File: config.mk
export PLATFORM = asap7
export DESIGN_NAME = iob_delay_dev
export DESIGN_NICKNAME = d
export VERILOG_FILES = /design/src/rtl/iob_delay_dev.sv
export SDC_FILE = /design/constraint.sdc
export NUM_CORES = 1
export LEC_CHECK = 0
export ABC_AREA = 0
export BUFFER_PORTS_ARGS = -buffer_cell BUFx2_ASAP7_75t_R
export CAP_MARGIN = 10
export CORE_ASPECT_RATIO = 0.5
export CORE_UTILIZATION = 56
export CORNER = BC
export DETAILED_ROUTE_END_ITERATION = 6
export GPL_TIMING_DRIVEN = 0
export PLACE_DENSITY = 0.82
export RECOVER_POWER = 50
export SLEW_MARGIN = 10
export SYNTH_ARGS = -nofsm -noshare
export SYNTH_HDL_FRONTEND = slang
export SYNTH_SLANG_ARGS = --single-unit
File: constraint.sdc
# times in ps, capacitances in fF
create_clock -name clk -period 230 [get_ports clk]
set_input_delay 23 -clock clk [delete_from_list [all_inputs] [get_ports clk]]
set_output_delay 23 -clock clk [all_outputs]
set_load 2 [all_outputs]
File: src/rtl/iob_delay_dev.sv
// Timed IO bus slave: DATAO word is held busy DELAY cycles, then posted.
// Ports: clk/reset, bus strobes+select in; pi_req, iob_read, dev_data/strobe out. Option: IOB_OVERRUN_EN.
module iob_delay_dev #(
  parameter logic [6:0] DEVICE = 7'o024,
  parameter int         DELAY  = 16
) (
  input  logic        clk,
  input  logic        reset,
  input  logic        iob_poweron,
  input  logic        iob_reset,
  input  logic        datao_clear,
  input  logic        datao_set,
  input  logic        cono_clear,
  input  logic        cono_set,
  input  logic        iob_fm_datai,
  input  logic        iob_fm_status,
  input  logic [3:9]  ios,
  input  logic [0:35] iob_write,
  output logic [1:7]  pi_req,
  output logic [0:35] iob_read,
  output logic [0:35] dev_data,
  output logic        dev_strobe
);

  localparam logic [15:0] DLY = 16'(DELAY);

  logic        sel;
  logic [0:35] data_q, data_n;
  logic [2:0]  pia, pia_n;
  logic        busy, busy_n;
  logic        done, done_n;
  logic [15:0] timer, timer_n;
  logic [0:35] dev_data_n;
  logic        strobe_n;
  logic [1:7]  pi_req_n;
  logic        ovf, ovf_n;

  logic dc_q, ds_q, cc_q, cs_q, di_q, ir_q;
  logic dc_rise, ds_rise, cc_rise, cs_rise, di_fall;
  logic clr;

  assign sel     = (ios == DEVICE);
  assign dc_rise = sel & datao_clear & ~dc_q;
  assign ds_rise = sel & datao_set & ~ds_q;
  assign cc_rise = sel & cono_clear & ~cc_q;
  assign cs_rise = sel & cono_set & ~cs_q;
  assign di_fall = sel & ~iob_fm_datai & di_q;
  assign clr     = ~iob_poweron | (iob_reset & ~ir_q);

  always_comb begin
    data_n     = data_q;
    pia_n      = pia;
    busy_n     = busy;
    done_n     = done;
    timer_n    = timer;
    dev_data_n = dev_data;
    strobe_n   = 1'b0;
    ovf_n      = ovf;
    if (cc_rise) begin
      pia_n   = '0;
      done_n  = 1'b0;
      busy_n  = 1'b0;
      timer_n = '0;
      ovf_n   = 1'b0;
    end
    if (dc_rise) begin
      data_n = '0;
      done_n = 1'b0;
    end
    if (di_fall)
      done_n = 1'b0;
    if (cs_rise) begin
      pia_n = pia_n | iob_write[33:35];
      if (iob_write[32]) done_n = 1'b1;
      if (iob_write[31]) done_n = 1'b0;
    end
    if (ds_rise) begin
      if (!busy_n) begin
        data_n  = data_n | iob_write;
        busy_n  = 1'b1;
        timer_n = DLY;
      end else begin
`ifdef IOB_OVERRUN_EN
        ovf_n = 1'b1;
`endif
      end
    end
    // A cono_clear abandons the transfer, so the timer only runs
    // when the transfer survived this cycle.
    if (busy && !cc_rise) begin
      if (timer == 16'd1) begin
        busy_n     = 1'b0;
        done_n     = 1'b1;
        timer_n    = '0;
        dev_data_n = data_n;
        strobe_n   = 1'b1;
      end else begin
        timer_n = timer - 16'd1;
      end
    end
    // Registered from next state so the request tracks done/ovf.
    for (int n = 1; n <= 7; n++)
      pi_req_n[n] = (done_n | ovf_n) & (pia_n == 3'(n));
  end

  always_ff @(posedge clk or negedge reset) begin
    if (!reset) begin
      ir_q <= 1'b0;
    end else begin
      ir_q <= iob_reset;
    end
  end

  always_ff @(posedge clk or negedge reset) begin
    if (!reset) begin
      data_q     <= '0;
      pia        <= '0;
      busy       <= 1'b0;
      done       <= 1'b0;
      timer      <= '0;
      dev_data   <= '0;
      dev_strobe <= 1'b0;
      pi_req     <= '0;
      dc_q       <= 1'b0;
      ds_q       <= 1'b0;
      cc_q       <= 1'b0;
      cs_q       <= 1'b0;
      di_q       <= 1'b0;
    end else if (clr) begin
      data_q     <= '0;
      pia        <= '0;
      busy       <= 1'b0;
      done       <= 1'b0;
      timer      <= '0;
      dev_data   <= '0;
      dev_strobe <= 1'b0;
      pi_req     <= '0;
      dc_q       <= 1'b0;
      ds_q       <= 1'b0;
      cc_q       <= 1'b0;
      cs_q       <= 1'b0;
      di_q       <= 1'b0;
    end else begin
      data_q     <= data_n;
      pia        <= pia_n;
      busy       <= busy_n;
      done       <= done_n;
      timer      <= timer_n;
      dev_data   <= dev_data_n;
      dev_strobe <= strobe_n;
      pi_req     <= pi_req_n;
      dc_q       <= datao_clear;
      ds_q       <= datao_set;
      cc_q       <= cono_clear;
      cs_q       <= cono_set;
      di_q       <= iob_fm_datai;
    end
  end

`ifdef IOB_OVERRUN_EN
  always_ff @(posedge clk or negedge reset) begin
    if (!reset)
      ovf <= 1'b0;
    else if (clr)
      ovf <= 1'b0;
    else
      ovf <= ovf_n;
  end
`else
  assign ovf = 1'b0;
`endif

  logic [0:35] status;

  always_comb begin
    status        = '0;
    status[30]    = ovf;
    status[31]    = busy;
    status[32]    = done;
    status[33:35] = pia;
    iob_read      = '0;
    if (sel & iob_fm_datai)
      iob_read = iob_read | data_q;
    if (sel & iob_fm_status)
      iob_read = iob_read | status;
  end

endmodule
==> results_dict.tcl, run 1 <==
set metrics [dict create \
    status "complete, no violations" \
    fp.dieW_um 18.87 \
    clk_latency_ps 51 \
    core-area_um2 136.0 \
    hp-class "primary input to flop" \
    num_vias 6285 \
    syn-cell-area_um2 79.71 \
    diodes 0 \
    power.total_uw 889.3 \
    finalSetupTns_ps 0 \
    grt_overflow 0 \
    setup_viol 0 \
    io_buffers 132 \
    finalCriticalPeriod_ps 225.7 \
    cts_sinks 107 \
    layout.nets 905 \
    power_density_nw_per_um2 8757 \
    cts_inserted_buffers 9 \
    clock_power_share_pct 43.9 \
    r2r_cells 6 \
    tightestPinTransition_ps 191.6 \
    max_freq_ghz 4.430 \
    grt_pass1_vias 5676 \
    root_buffer "BUFx4" \
    worst_ep_required_time_ps 267 \
    synth_cell_types 30 \
    comb_power_share_pct 12.9 \
    fillers 719 \
    period_share_pct 98.14 \
    worstSetupEndpointType "flop" \
    hold_violations 0 \
    ios 133 \
    p_switching_uw 320.3 \
    clockBufferDepth 2 \
    start_kind "flop" \
    ys_warn_count 1 \
    start_util_pct 58.60 \
    yosys_register_bits 107 \
    placed_cells 847 \
    dp_hpwl_mm 1.256 \
    wirelength_mm 1.719 \
    drive_gt1_share_pct 41.77 \
    max-vdd-ir-drop_mv 4.072 \
    swShare_pct 36.01 \
    grt_max_degree 53 \
    min_path_cells 4 \
    dr.pass1.iters 4 \
    routedWlPerCell_um 1.875 \
    dieHeight_um 10.44 \
    avgSynthCellArea_um2 0.1457 \
    drv_slew 0 \
    worstPathMaxFanout 10 \
    layout_common_cells "221 x BUFx2, 107 x DFFASRHQNx1, 107 x TIEHIx1" \
    gp_congestion 0.5638 \
    p_int_uw 569.0 \
    dieArea_um2 196.9 \
    slew_headroom_pct 40.11 \
    p_leak_uw 0.05538 \
    layout_commonest_cell "BUFx2" \
    htree_num_levels 3 \
    cts_tree "done" \
    cp.arrival_ps 263 \
    fin_skew_ps 4.805 \
    track_usage_pct 10.63 \
    syn_inst 547 \
    grt_pass1_wl_mm 2.726 \
    path_clk_slew_ps 24 \
    syn2layout_area_growth_pct 27.40 \
    max_cap_viol_count 0 \
    critPathKind "flop to flop" \
    instances_no_fill 917 \
    drc 0 \
    first_iter_violations 141 \
    rsz0062_at_grt "true" \
    num_rows 30 \
    vias_per_cell 6.854 \
    ant_nets 0 \
    seq_power_share_pct 43.1 \
    ys_seq_area_share_pct 50.89 \
    cts_resized 0 \
]
-- per-layer routing --
| metal | vias to the layer above | track usage (%) | wire length (um) |
|---|---|---|---|
| M7 | - | 0 | 0 |
| M5 | 0 | 3.612 | 92 |
| M2 | 3356 | 24.72 | 606 |
| M3 | 505 | 21.02 | 836 |
| M1 | 2316 | - | - |
| M6 | 0 | 0 | 0 |
| M4 | 108 | 2.851 | 183 |
-- sequential cells by signal, summed over array words and instances (netlist names) --
name,cells
data_q,36
dev_data,36
timer,16
pi_req,7
pia,3
busy,1
cc_q,1
cs_q,1
dc_q,1
dev_strobe,1
di_q,1
done,1
ds_q,1
ir_q,1
-- per-stage QoR --
stage / setup WS, ps / hold WS [ps] / utilization [%] / instance area [um2]
floorplan: 21.21 / 6.097 / - / 84.35
global placement: -0.8356 / 27.89 / 70.36 / 95.72
detailed placement: -2.146 / 26.59 / 70.85 / 96.37
CTS: 4.105 / 0.1122 / 74.91 / 101.9
global route: -1.470 / 5.172 / 74.65 / 101.6
finish: 4.278 / 6.366 / 74.65 / 101.6
-- cells by family (layout without fill, tap and decap cells) --
logic type                count (synthesis)  in the layout  share of synthesized area, %
and+or+nand+nor                         135            135                         15.49
AOI/OAI and AO/OA                       133            133                         18.22
buffers and inverters                   170            374                         15.15
xor gates and xnor gates                  1              1                        0.2012
other                                     1            107                       0.05487
DFF                                     107            107                         50.89
-- critical path, stage by stage, from the launching register on --
cell and delay, ps:
DFFASRHQNx1 51, AND3x1 21, AND4x1 29, AND5x1 35, BUFx2 26, BUFx2 29, OA21x2 20
-- synthesized netlist by cell type (all sizes together) --
cell	number	share of area (%)
OR4	1	0.13
NAND2	3	0.33
AO221	1	0.18
AOI211	1	0.22
AOI22	2	0.37
AND2	23	2.5
AND3	89	9.8
AND5	5	0.95
NAND3	1	0.20
OA21	20	2.6
AO21	48	5.8
AO22	7	1.2
NOR3	1	0.20
DFFASRHQN	107	51
OR2	1	0.11
AND4	4	0.51
XNOR2	1	0.20
TIEHI	1	0.055
INV	99	5.4
AO32	36	5.3
OA211	6	0.88
AOI21	10	1.5
BUF	71	9.7
OR3	1	0.11
NOR2	6	0.66
OAI21	2	0.29
-- layout make-up --
class                           instances  area [um2]  share of cell area (%)
Clock buffer                           10       1.152                   1.134
Tap cell                               60       1.750                   1.723
Multi-Input combinational cell        269       27.03                   26.62
Clock inverter                          6      0.5686                  0.5599
Tie cell                              107       4.680                   4.609
Sequential cell                       107       40.56                   39.94
Buffer                                 71       7.742                   7.624
Inverter                               99       4.330                   4.264
Timing Repair Buffer                  188       13.73                   13.52
-- power by group through the flow --
| stage | combinational, uW | sequential (uW) | clock (uW) |
|---|---|---|---|
| floorplan | 50.8 | 397 | 0 |
| global placement | 93.4 | 397 | 0 |
| detailed placement | 98.6 | 397 | 0 |
| CTS | 117 | 384 | 395 |
| global route | 121 | 384 | 411 |
| finish | 115 | 384 | 391 |
-- final timing paths --
kind / from / to / slack [ps]
worst max-delay path: timer[2]$_DFF_PN0_ / done$_DFF_PN0_ / 4
min in group asynchronous: reset / timer[3]$_DFF_PN0_ / 8
worst min register to register: timer[9]$_DFF_PN0_ / timer[9]$_DFF_PN0_ / 52
worst min-delay path: iob_write[35] / pi_req[4]$_DFF_PN0_ / 6
max in group asynchronous: reset / data_q[13]$_DFF_PN0_ / 68
worst max register to register: timer[2]$_DFF_PN0_ / done$_DFF_PN0_ / 4
-- timing repair --
item,4_1_cts,5_1_grt
hold buffers,51,1
endpoints found under the hold margin,74,1
setup endpoints to repair,1,22
setup buffers,1,1
Note: power is estimated with default switching activity, not from simulation.
==> run 2: changes to the inputs <==
- BUFFER_PORTS_ARGS: -buffer_cell BUFx2_ASAP7_75t_R -> default
- CORE_UTILIZATION: 56 -> 63
- DONT_BUFFER_PORTS: default -> 1
- PLACE_DENSITY: 0.82 -> 0.81
- clock period: 230 -> 210 ps (I/O delays scaled with it)
==> run 2 against run 1 <==
Compared with the run above: the flow now finishes with violations (slew limit, setup timing); cell count decreased by 9.1%; clock-buffer cell count stayed put; via count decreased by 5.5%; critical path type unchanged; largest power group is now sequential cells.
==> results_dict.tcl, run 2 (synthesis gave the netlist of run 1 again) <==
set metrics [dict create \
    post-route-util_pct 77.08 \
    cp_slowest_cell "DFFASRHQNx1" \
    violations "slew limit, setup timing" \
    layout.nets 825 \
    dr.pass1.iters 4 \
    wl_m3_um 829 \
    slowest_delay_ps 47 \
    wirelength_mm 1.699 \
    routedWlPerCell_um 2.037 \
    max_cap_viol_count 0 \
    drc 0 \
    p_leak_uw 0.05209 \
    root_buffer "BUFx4" \
    min_path_cells 4 \
    whs_endpoint "pi_req[5]$_DFF_PN0_" \
    fin_skew_ps 3.638 \
    drive_gt1_share_pct 35.70 \
    grt_max_degree 90 \
    fp.dieW_um 17.91 \
    diodes 0 \
    fin_ws_ps -1.697 \
    vias_per_cell 7.124 \
    rsz0062_at_grt "true" \
    cts_sinks 107 \
    core-area_um2 124.3 \
    dieHeight_um 9.954 \
    syn2layout_area_growth_pct 20.21 \
    status "finished with violations" \
    routedLengthm2_um 533 \
    grt_pass1_vias 5447 \
    power_density_nw_per_um2 9705 \
    clk_latency_ps 50 \
    cp_top_family "simple AND/OR/NAND/NOR gates" \
    io_buffers 0 \
    cp_cell_sequence "AND2x2 -> AND4x1 -> NAND2x1 -> OR4x1 -> BUFx6f -> BUFx6f -> AND3x1 -> AO21x2" \
    ant_nets 0 \
    cp_common_cell "BUFx6f" \
    cp.arrival_ps 258 \
    period_share_pct 100.8 \
    ios 133 \
    track_usage_pct 11.64 \
    first_iter_violations 154 \
    worstSetupEndpointType "flop" \
    reg_top3 "data_q (36), dev_data (36), timer (16)" \
    start_kind "flop" \
    rrSetupSlack_ps -2 \
    tightestPinTransition_ps 336.7 \
    grt_pass1_wl_mm 2.672 \
    fillers 608 \
    layout_common_cells "128 x BUFx2, 107 x DFFASRHQNx1, 107 x TIEHIx1" \
    r2r_start "timer[13]$_DFF_PN0_" \
    htree_num_levels 3 \
    power.total_uw 930.0 \
    cts_tree "done" \
    critPathKind "flop to flop" \
    wl_m4_um 258 \
    hp-class "primary input to flop" \
    worstPathMaxFanout 10 \
    gp_congestion 0.5842 \
    dp_hpwl_mm 1.155 \
    clockBufferDepth 2 \
    dieArea_um2 178.2 \
    hold_start "cono_set" \
    finalCriticalPeriod_ps 211.7 \
    path_clk_slew_ps 22 \
    setup_viol 3 \
    layout_commonest_cell "BUFx2" \
    drv_slew 47 \
    cts_inserted_buffers 9 \
    num_vias 5941 \
    slew_headroom_pct -5.206 \
    worst_ep_required_time_ps 256 \
    r2r_cells 8 \
    max_freq_ghz 4.724 \
    critPathLaunch "timer[13]$_DFF_PN0_" \
    grt_overflow 0 \
    max-vdd-ir-drop_mv 3.960 \
    placed_cell_area_um2 86.04 \
    start_util_pct 64.12 \
    pre_cts_slack_ps -15.15 \
    postLayoutCellArea_um2 95.82 \
    hold_violations 0 \
    crit_buf_inv 2 \
    r2r_end "dev_data[22]$_DFFE_PN0P_" \
    num_rows 29 \
]
run 2: what timing repair did:
action,CTS,global route
hold buffers,97,1
hold endpoints to repair,187,2
gates cloned,0,0
setup buffers,6,4
setup endpoints to repair,33,37
pin swaps,1,4
run 2: power by group:
group / total [uW] / switching [uW] / internal [uW]
logic: 107 / 72.5 / 34.4
registers: 420 / 1.68 / 419
clock network: 403 / 261 / 141
total: 930 / 336 / 594
run 2: area by class of cell:
cell class	count	area, um2	share of cell area [%]
plain buffers	71	7.961	8.308
clock buffers	10	1.094	1.141
inverters	99	4.330	4.519
tie cells	107	4.680	4.884
flip-flops and latches	107	40.56	42.33
repair buffers	108	8.019	8.369
multi-input cells	269	27.03	28.21
clock inverters	5	0.4520	0.4717
well taps	58	1.691	1.765
run 2: worst max-delay path by stage:
| stage | end | slack (ps) | cells after the start |
|---|---|---|---|
| 2_1_floorplan | done$_DFF_PN0_ | 1 | 6 |
| 3_3_place_gp | done$_DFF_PN0_ | -16 | 6 |
| 3_5_place_dp | done$_DFF_PN0_ | -15 | 6 |
| 4_1_cts | done$_DFF_PN0_ | 0.2 | 6 |
| 5_1_grt | dev_data[24]$_DFFE_PN0P_ | -4 | 8 |
| 6_report | dev_data[22]$_DFFE_PN0P_ | -2 | 8 |
run 2: metal layers:
metal  GRT usage, %  part of all wire [%]
M7                0                     0
M6                0                     0
M5            2.851                   4.5
M4            4.147                    15
M3            23.57                    49
M2            26.43                    31
run 2: stage by stage:
| stage | setup TNS (ps) | std cells | hold slack (ps) |
|---|---|---|---|
| CTS | 0 | 829 | 1.522 |
| finish | -4.049 | 834 | 2.584 |
| global route | -80.42 | 834 | 1.910 |
| global placement | -436.8 | 711 | 7.182 |
| floorplan | 0 | 653 | 4.097 |
| detailed placement | -441.5 | 711 | 6.627 |
run 2: worst min-delay path, stage by stage:
cell	delay [ps]
AND5x1	13
AOI21x1	7
AOI21x1	10
AND3x1	14
==> run 3: changes to the inputs <==
- CORE_UTILIZATION: 63 -> 68
- PLACE_DENSITY: 0.81 -> 0.87
- clock period: 210 -> 250 ps (I/O delays scaled with it)
==> run 3 against run 2 <==
Compared with the run above: the flow finishes with violations (slew limit); largest cell class unchanged; combinational power decreased by 13%; critical path depth decreased by 2; sequential cell count is the same; clock-buffer cell count unchanged.
==> results_dict.tcl, run 3 (synthesis gave the netlist of run 1 again) <==
set metrics [dict create \
    status "finished with violations" \
    violations "slew limit" \
    cp_top_family "simple AND/OR/NAND/NOR gates" \
    dieArea_um2 167.2 \
    worst_ep_required_time_ps 287 \
    grt_pass1_vias 5518 \
    critPathKind "flop to flop" \
    core-area_um2 115.5 \
    finalSetupTns_ps 0 \
    io_buffers 0 \
    power.total_uw 799.4 \
    rrSetupSlack_ps 16 \
    worstPathMaxFanout 10 \
    rsz0062_at_grt "false" \
    period_share_pct 93.61 \
    routedWlPerCell_um 2.105 \
    num_vias 5856 \
    wirelength_mm 1.722 \
    start_kind "flop" \
    drc 0 \
    gp_congestion 0.5645 \
    max_cap_viol_count 0 \
    postLayoutCellArea_um2 94.64 \
    hp-class "primary input to flop" \
    first_iter_violations 240 \
    reg_top3 "data_q (36), dev_data (36), timer (16)" \
    slew_headroom_pct -5.979 \
    diodes 0 \
    grt_overflow 0 \
    ios 133 \
    cts_tree "done" \
    vias_per_cell 7.159 \
    cp_slowest_cell "DFFASRHQNx1" \
    cts_inserted_buffers 9 \
    tightestPinTransition_ps 339.1 \
    slowest_delay_ps 58 \
    cp.arrival_ps 271 \
    finalCriticalPeriod_ps 234.0 \
    holdWs_ps 0.6783 \
    dieHeight_um 9.656 \
    drive_gt1_share_pct 34.51 \
    cts_sinks 107 \
    drv_slew 42 \
    dp_hpwl_mm 1.157 \
    crit_buf_inv 2 \
    max_freq_ghz 4.273 \
    placed_cell_area_um2 85.98 \
    htree_num_levels 3 \
    track_usage_pct 12.62 \
    syn2layout_area_growth_pct 18.73 \
    setup_viol 0 \
    grt_pass1_wl_mm 2.671 \
    grt_max_degree 92 \
    ant_nets 0 \
    hold_violations 0 \
    fp.dieW_um 17.31 \
    num_rows 28 \
    root_buffer "BUFx4" \
    path_clk_slew_ps 25 \
    layout.nets 810 \
    layout_common_cells "128 x BUFx2, 107 x DFFASRHQNx1, 107 x TIEHIx1" \
    max-vdd-ir-drop_mv 4.420 \
    worstSetupEndpointType "flop" \
    clk_latency_ps 51 \
    power_density_nw_per_um2 8447 \
    clockBufferDepth 2 \
    p_leak_uw 0.04954 \
    start_util_pct 68.99 \
    dr.pass1.iters 4 \
    fin_skew_ps 4.440 \
    layout_commonest_cell "BUFx2" \
    cp_cell_sequence "AND3x1 -> AND4x1 -> AND5x1 -> BUFx2 -> BUFx2 -> OA21x2" \
    cp_common_cell "BUFx2" \
]
[run 3: cell types whose count changed in the layout (fill, tap and decap cells not counted), sizes merged]
| cell | delta |
|---|---|
| CKINVDC | +1 |
| BUF | -15 |
[run 3: repair_timing]
action | in CTS | in global routing
hold buffers | 83 | 10
hold endpoints to repair | 159 | 10
setup buffers | 0 | 0
[run 3: final timing paths]
| check | depth (start not counted) | endpoint | start |
|---|---|---|---|
| setup / recovery | 6 | done$_DFF_PN0_ | timer[1]$_DFF_PN0_ |
| hold / removal | 3 | data_q[19]$_DFF_PN0_ | iob_write[19] |
| setup reg to reg | 6 | done$_DFF_PN0_ | timer[1]$_DFF_PN0_ |
| hold reg to reg | 2 | timer[9]$_DFF_PN0_ | timer[9]$_DFF_PN0_ |
| max in group asynchronous | 5 | dev_data[24]$_DFFE_PN0P_ | reset |
| min in group asynchronous | 4 | data_q[14]$_DFF_PN0_ | reset |
[run 3: power breakdown]
group	switching, uW	internal, uW	total [uW]
sequential	1.39	352	353
combinational	62.2	30.8	93.0
clock	230	124	353
[run 3: stage by stage]
| stage | util, % | std cells | setup WS (ps) |
|---|---|---|---|
| CTS | 81.37 | 808 | 20.27 |
| floorplan | - | 653 | 41.21 |
| global route | 81.92 | 818 | 12.55 |
| detailed placement | 74.42 | 709 | 25.35 |
| global placement | 74.42 | 709 | 24.89 |
| finish | 81.92 | 818 | 15.97 |
[run 3: per-layer routing]
metal | GRT usage (%) | wire length (um) | vias to the layer above
M1 | - | - | 2126
M7 | 0 | 0 | -
M2 | 27.49 | 499 | 3048
M6 | 0 | 0 | 0
M3 | 27.13 | 855 | 582
M4 | 3.382 | 266 | 100
M5 | 3.601 | 101 | 0
[run 3: worst min-delay path, stage by stage]
cell,delay [ps]
BUFx2,11
AO32x1,18
BUFx6f,12
[run 3: cell type report]
cell class | count | area, um2
clock buffer | 10 | 1.094
clock inverter | 6 | 0.7873
fill | 521 | 20.89
buffer | 71 | 7.742
sequential | 107 | 40.56
tap | 56 | 1.633
tie | 107 | 4.680
timing repair buffer | 93 | 6.780
inverter | 99 | 4.330
multi-input combinational | 269 | 27.03
